File: config.mk
export PLATFORM = asap7
export DESIGN_NAME = awgn_clt_multi
export DESIGN_NICKNAME = d
export VERILOG_FILES = /design/src/rtl/awgn_clt_multi.sv
export SDC_FILE = /design/constraint.sdc
export NUM_CORES = 2
export LEC_CHECK = 0
export CAP_MARGIN = 25
export CORE_MARGIN = 1
export CORE_UTILIZATION = 30
export CORNER = BC
export DETAILED_ROUTE_END_ITERATION = 10
export DONT_BUFFER_PORTS = 1
export GPL_TIMING_DRIVEN = 0
export PLACE_DENSITY = 0.48
export SETUP_SLACK_MARGIN = 40.0
export SLEW_MARGIN = 20
export SYNTH_ARGS = -nofsm -noshare
export SYNTH_HDL_FRONTEND = slang
export SYNTH_SLANG_ARGS = --single-unit
File: constraint.sdc
# times in ps, capacitances in fF
create_clock -name clk -period 950 [get_ports clk]
set_input_delay 190 -clock clk [delete_from_list [all_inputs] [get_ports clk]]
set_output_delay 190 -clock clk [all_outputs]
set_load 5 [all_outputs]
File: src/rtl/awgn_clt_multi.sv
`default_nettype none
// ============================================================================
// Module  : awgn_clt_multi
// Brief   : NUM_CH taus88 URNGs -> 4-term CLT sum -> Q8.8 sigma scale ->
//           round/saturate, delivered on a valid/ready stream.
// Revision: 1.0  initial release
// ============================================================================
module awgn_clt_multi #(
    parameter int NUM_CH = 2,
    parameter int OUT_W  = 17
) (
    input  logic                      clk,
    input  logic                      reset,
    input  logic                      en,
    input  logic                      seed_load,
    input  logic [NUM_CH*96-1:0]      seed_data,
    input  logic [15:0]               scale,
    input  logic                      out_ready,
    output logic                      out_valid,
    output logic [NUM_CH*OUT_W-1:0]   out_data,
    output logic [31:0]               sample_cnt
);

    localparam logic [OUT_W-1:0]   C_OUT_MAX = {1'b0, {(OUT_W-1){1'b1}}};
    localparam logic [OUT_W-1:0]   C_OUT_MIN = {1'b1, {(OUT_W-2){1'b0}}, 1'b1};
    localparam logic signed [27:0] C_SAT_MAX = 28'(C_OUT_MAX);
    localparam logic signed [27:0] C_SAT_MIN = -C_SAT_MAX;

    logic w_stall;
    logic w_load;
    logic r_v0, r_v1, r_v2;

    assign w_stall = out_valid & ~out_ready;
    // seed_load flushes exactly like reset, overriding any stall
    assign w_load  = reset | seed_load;

    always_ff @(posedge clk) begin
        if (w_load) begin
            r_v0      <= 1'b0;
            r_v1      <= 1'b0;
            r_v2      <= 1'b0;
            out_valid <= 1'b0;
        end else if (!w_stall) begin
            r_v0      <= en;
            r_v1      <= r_v0;
            r_v2      <= r_v1;
            out_valid <= r_v2;
        end
    end

    always_ff @(posedge clk) begin
        if (reset) begin
            sample_cnt <= 32'd0;
        end else if (!seed_load && out_valid && out_ready) begin
            sample_cnt <= sample_cnt + 32'd1;
        end
    end

    for (genvar c = 0; c < NUM_CH; c++) begin : g_ch
        logic [31:0]        w_sd1, w_sd2, w_sd3;
        logic [31:0]        w_n1, w_n2, w_n3;
        logic [31:0]        r_z1, r_z2, r_z3, r_u;
        logic [9:0]         w_sum;
        logic signed [10:0] r_s;
        logic signed [27:0] w_prod, r_p, w_rnd;
        logic [OUT_W-1:0]   r_out;

        // Forcing these bits keeps each component above the taus88 minimum
        assign w_sd1 = seed_data[c*96 +: 32]      | 32'h0000_0002;
        assign w_sd2 = seed_data[c*96 + 32 +: 32] | 32'h0000_0008;
        assign w_sd3 = seed_data[c*96 + 64 +: 32] | 32'h0000_0010;

        assign w_n1 = ((r_z1 & 32'hFFFF_FFFE) << 12) ^ (((r_z1 << 13) ^ r_z1) >> 19);
        assign w_n2 = ((r_z2 & 32'hFFFF_FFF8) << 4)  ^ (((r_z2 << 2)  ^ r_z2) >> 25);
        assign w_n3 = ((r_z3 & 32'hFFFF_FFF0) << 17) ^ (((r_z3 << 3)  ^ r_z3) >> 11);

        assign w_sum  = {2'b00, r_u[7:0]} + {2'b00, r_u[15:8]}
                      + {2'b00, r_u[23:16]} + {2'b00, r_u[31:24]};
        assign w_prod = $signed({{17{r_s[10]}}, r_s}) * $signed({12'd0, scale});
        assign w_rnd  = (r_p + 28'sd128) >>> 8;

        always_ff @(posedge clk) begin
            if (w_load) begin
                r_z1  <= w_sd1;
                r_z2  <= w_sd2;
                r_z3  <= w_sd3;
                r_u   <= 32'd0;
                r_s   <= 11'sd0;
                r_p   <= 28'sd0;
                r_out <= '0;
            end else if (!w_stall) begin
                if (en) begin
                    r_z1 <= w_n1;
                    r_z2 <= w_n2;
                    r_z3 <= w_n3;
                    r_u  <= w_n1 ^ w_n2 ^ w_n3;
                end
                r_s <= $signed({1'b0, w_sum}) - 11'sd510;
                r_p <= w_prod;
                if (w_rnd > C_SAT_MAX) begin
                    r_out <= C_OUT_MAX;
                end else if (w_rnd < C_SAT_MIN) begin
                    r_out <= C_OUT_MIN;
                end else begin
                    r_out <= w_rnd[OUT_W-1:0];
                end
            end
        end

        assign out_data[c*OUT_W +: OUT_W] = r_out;
    end

endmodule
`default_nettype wire

Yosys cells after proc, flatten, opt, wreduce, memory -nomap -nowiden --
Index checks and enable logic that the tools add are counted.
Word-level totals: bits in registers 404, bits of input ports 213, output and inout bits 67, word-level logic and storage cells 91
Cells by class: add/subtract/negate cells 11, multipliers 2, magnitude comparators 4, equal/unequal tests 1, muxes and demuxes 22, bitwise operators 20, reductions and logical operators 6
Operators by type and width (number):
- 32-bit two-way mux | 18
- 32-bit XOR | 10
- 17-bit two-way mux | 4
- 32-bit by 13-bit XOR with 32-bit output | 2
- 32-bit by 21-bit XOR with 32-bit output | 2
- 32-bit by 7-bit XOR with 32-bit output | 2
- 28-bit by 9-bit adder with 28-bit output (second input constant) | 2
- 11-bit by 17-bit multiplier with 28-bit output | 2
- 20-bit by 17-bit > comparator with 1-bit output (second input constant) | 2
- 20-bit by 17-bit < comparator with 1-bit output (second input constant) | 2
- 32-bit by 1-bit adder with 32-bit output (second input constant) | 1
- 10-bit by 9-bit subtractor with 11-bit output (second input constant) | 2
- 10-bit by 8-bit adder with 10-bit output | 2
- 9-bit by 8-bit adder with 10-bit output | 2
- 8-bit by 8-bit adder with 9-bit output | 2
- 2-bit AND reduction | 2
- 1-bit logical AND | 2
- 2-bit by 1-bit inequality test with 1-bit output (second input constant) | 1
- 1-bit inverter | 2
- 2-bit nonzero test | 1
- 1-bit bitwise AND | 1
- 1-bit zero test | 1
- 1-bit bitwise OR | 1

Longest topological paths before layout --
depth in word-level cells 5, depth in mapped cells 27, gate-level depth less buffers 25

Least setup slack after synthesis --
No wires, ideal clock.
path type input -> register, start input port scale[2], end register g_ch[1].r_p[24], setup time 10.1 ps, arrival time 805.5 ps, required time 939.9 ps, slack 134.4 ps, stages on the path 27, buffers on the path 3, cell sequence BUFx2 > BUFx2 > BUFx2 > AND2x2 > FAx1 > NOR2x1 > FAx1 > INVx1 > FAx1 > FAx1 > INVx1 > AO21x1 > OAI22x1 > FAx1 > MAJx2 > MAJx2 > OA21x2 > OR3x1 > AOI21x1 > OA211x2 > OA21x2 > AO21x1 > NAND2x1 > OA211x2 > NOR2x1 > XNOR2x2 > OA211x2
Between the ends: cells in the longest elaborated chain, start to end 1
RTL lines:
- from (decl) | RTL line 17 | input logic [15:0] scale,
- 11-bit by 17-bit multiplier with 28-bit output | RTL line 79 | assign w_prod = $signed({{17{r_s[10]}}, r_s}) * $signed({12'd0, scale});
- to (signal assigned) | RTL line 99 | r_p <= w_prod;
- to (decl) | RTL line 65 | logic signed [27:0] w_prod, r_p, w_rnd;
No other way between the ends. A chain may end at the register's enable or synchronous reset.

Worst setup path in the final report --
Same ends and word-level chain as after synthesis.

==> results.md <==
* Fillers at 7126
* Kind of critical path: in2reg
* Post-Syn Area at ~450 sq um
* TritonCTS clock tree: done
* N_diodes at 0
* Row count at 142
* FFs w/ async S/R, synth at 0%
* # clock sinks at roughly 370
* Largest net degree at the start of global routing at 23
* DP HPWL at around 11000 um
* Status: finished clean
* I/O pins at 280
* Initial Util at a little under a third
* Arrival time at the worst endpoint at between 800 and 900 ps
* GRT overflow at 0
* Tmin final at 805 ps
* Yosys warnings at 1
* Pwr dens at 5510 nW/um^2
* Synth unique cells at 46
* Core area at between 1000 and 1500 sq um
* FMAX at about 1200 MHz
* Drt wl/cell at between 3 and 4 um
* Max-Cap Viols at 0
* Slowest Stage Delay on Critical Path at a little over 50 ps
* Peak ir drop on the vdd network at around 2200 uV
* Clk pwr share at 20.3%
* Syn nets at ~4.2k
* Global Route Usage Sum at a little under a tenth
* Pre-CTS setup slack at between 60 and 70 ps
* Ys flop type: DFFHQNx1
* Avg Inst Size Synth at around 0.12 sq um
* Crit end category: register
* Die H at slightly above 40 um
* FF+latch count, synth at 372
* Cts hold-fix bufs at 0
* P_sw at roughly 960 uW
* Drt first pass iters at 4
* Area grow syn2layout at 4.67%
* H-tree depth at 1
* RSZ-0062 raised after global routing: no
* Final number of setup-violating endpoints at 0
* Family with the most delay on the worst path: adder cells
* Clk slew on worst S/H paths at 14 ps
* P_int at 1620 uW
* Period utilization at about 85%
* Drt via density at around 7.6
* CP max FO at 10
* Antenna Nets Post-Route at 0
* Final WS setup at around 150 ps
* WP buf/inv at 5
* Clk_skew at 11.5 ps
* Post-CTS sizing at 0
* Remaining DRCs at 0
* Die ar. at between 1500 and 2000 sq um
* Final Slew Violations at 0
* Gate power share at between 50 and 60%
* Sequential share of the synthesized area at 24.3%
* Via count at 31.1k
* Setup TNS at 0 ps
* Post-Route WL at ~13000 um
* Mapped Cells at 3684
* Vias in the first global route at ~28k
* Switching Share at between 30% and 40%
* First-pass GRT wire length at 18800 um
* Maximum clock path buffer count at 3
* Hold WC Path Type: reg2reg
* Post-route worst hold slack at around 38 ps
* DR iter-0 viols at 739
* Required @ worst endpoint at 1018 ps
* Startpoint Class: input port
* GP Congestion at a little under 0.6
* Die outline width at just over 40 um
* CTS root buf: BUFx8
* Worst-Skew Late Latency at between 70 and 80 ps
* Share of cells above drive strength 1 at 39.3%
* Flop pwr share at ~29%
* Final hold violations at 0
* Slew HR at between 60 and 70%
* IO Port Bufs at 0
* Post-CTS Setup Inserts at 0
* Num CTS Buffers at 23
* Slew @ Worst Pin at about 110 ps
* Slowest cell on crit path: FAx1
* Final #Nets at between 4k and 5k
* Most used cell, CP: FAx1
* Static Leak at roughly 0.34 uW
## worst register-to-register path, stage by stage (launching register included)
cell and delay (ps):
DFFHQNx1 44, BUFx2 32, INVx1 38, BUFx2 38, AND2x2 32, FAx1 29
INVx1 14, FAx1 30, INVx1 14, FAx1 31, INVx1 15, FAx1 32
INVx1 16, FAx1 83, XNOR2x2 40, OA21x2 20, OR3x1 27, AOI21x1 14
OA211x2 24, OA21x2 18, AO21x1 19, NAND2x1 14, OA211x2 30, NOR2x1 9
XNOR2x2 25, OA211x2 21
## cell families after synthesis
logic type,synth area share [%]
buf+inv,10.3
simple gates,18.7
fa+ha+maj,14.1
compound gates,18.2
flops,24.3
xor+xnor,14.4
## cell usage in the layout (no fill, tap or decap), types with 14 or more instances in the layout
master and instances:
NAND2x1 313, XOR2x2 152, OA21x2 39, INVx1 664, OAI21x1 24, XNOR2x2 250
BUFx16f 20, OR3x1 61, MAJx2 45, AO21x1 303, OR4x1 23, DFFHQNx1 372
AND2x2 301, FAx1 280, AND4x1 14, BUFx2 220, NOR2x1 70, OR2x2 62
OA211x2 324, AND3x1 72
## power by group through the flow
stage	combinational [uW]	sequential (uW)	clock, uW
finish	1310	742	523
global route	1370	745	545
CTS	1310	743	529
detailed placement	1310	761	0
global placement	1310	761	0
floorplan	1170	747	0
## through the flow
| stage | util [%] | std cells | area (sq um) | power [uW] |
|---|---|---|---|---|
| after detailed placement | 30.9 | 4040 | 457 | 2070 |
| after floorplan | - | 3684 | 446 | 1920 |
| final | 31.7 | 4081 | 467 | 2570 |
| after global placement | 30.9 | 4040 | 457 | 2070 |
| after global routing | 31.7 | 4081 | 467 | 2660 |
| after CTS | 31.7 | 4081 | 467 | 2590 |
## per-layer routing
layer / wire length [um] / global-route usage (%)
M2: 5450 / 22.5
M3: 6400 / 19.3
M4: 1210 / 3.20
M5: 271 / 1.23
M6: 0 / 0
M7: 0 / 0
## path summary, 6_finish.rpt
check	startpoint	to	slack, ps	cells after the start
min	r_v2	out_valid	38	1
max reg2reg	g_ch[1].r_s[9]	g_ch[1].r_p[24]	237	25
max	scale[2]	g_ch[1].r_p[24]	145	27
min reg2reg	r_v2	out_valid	38	1
## sequential cells by signal, indices dropped and copies added (netlist names)
register and flops:
g_ch.r_out 34, g_ch.r_p 42, g_ch.r_s 20, g_ch.r_u 64
g_ch.r_z1 62, g_ch.r_z2 58, g_ch.r_z3 56, out_valid 1
r_v0 1, r_v1 1, r_v2 1, sample_cnt 32
## synthesized netlist by cell type, types with 24 or more instances
| library cell | n | area, sq um |
|---|---|---|
| DFFHQNx1 | 372 | 108 |
| AND2x2 | 301 | 26.3 |
| NAND2x1 | 313 | 27.4 |
| MAJx2 | 45 | 5.90 |
| OA21x2 | 39 | 3.98 |
| FAx1 | 280 | 57.2 |
| OR2x2 | 62 | 5.42 |
| BUFx2 | 217 | 15.8 |
| OR3x1 | 61 | 5.34 |
| INVx1 | 664 | 29.0 |
| OAI21x1 | 24 | 2.80 |
| NOR2x1 | 70 | 6.12 |
| AND3x1 | 72 | 6.30 |
| XNOR2x2 | 250 | 40.1 |
| AO21x1 | 303 | 26.5 |
| XOR2x2 | 152 | 24.4 |
| OA211x2 | 324 | 37.8 |
## final cells by class
| cell class | instances | area, sq um | area share, % |
|---|---|---|---|
| buffer | 226 | 16.9 | 3.62 |
| clock buffer | 34 | 9.20 | 1.97 |
| clock inverter | 7 | 1.25 | 0.268 |
| inverter | 665 | 29.1 | 6.23 |
| multi-input combinational | 2421 | 292 | 62.5 |
| sequential | 372 | 108 | 23.2 |
| tap | 356 | 10.4 | 2.22 |
Power figures use the tool's default switching activity.
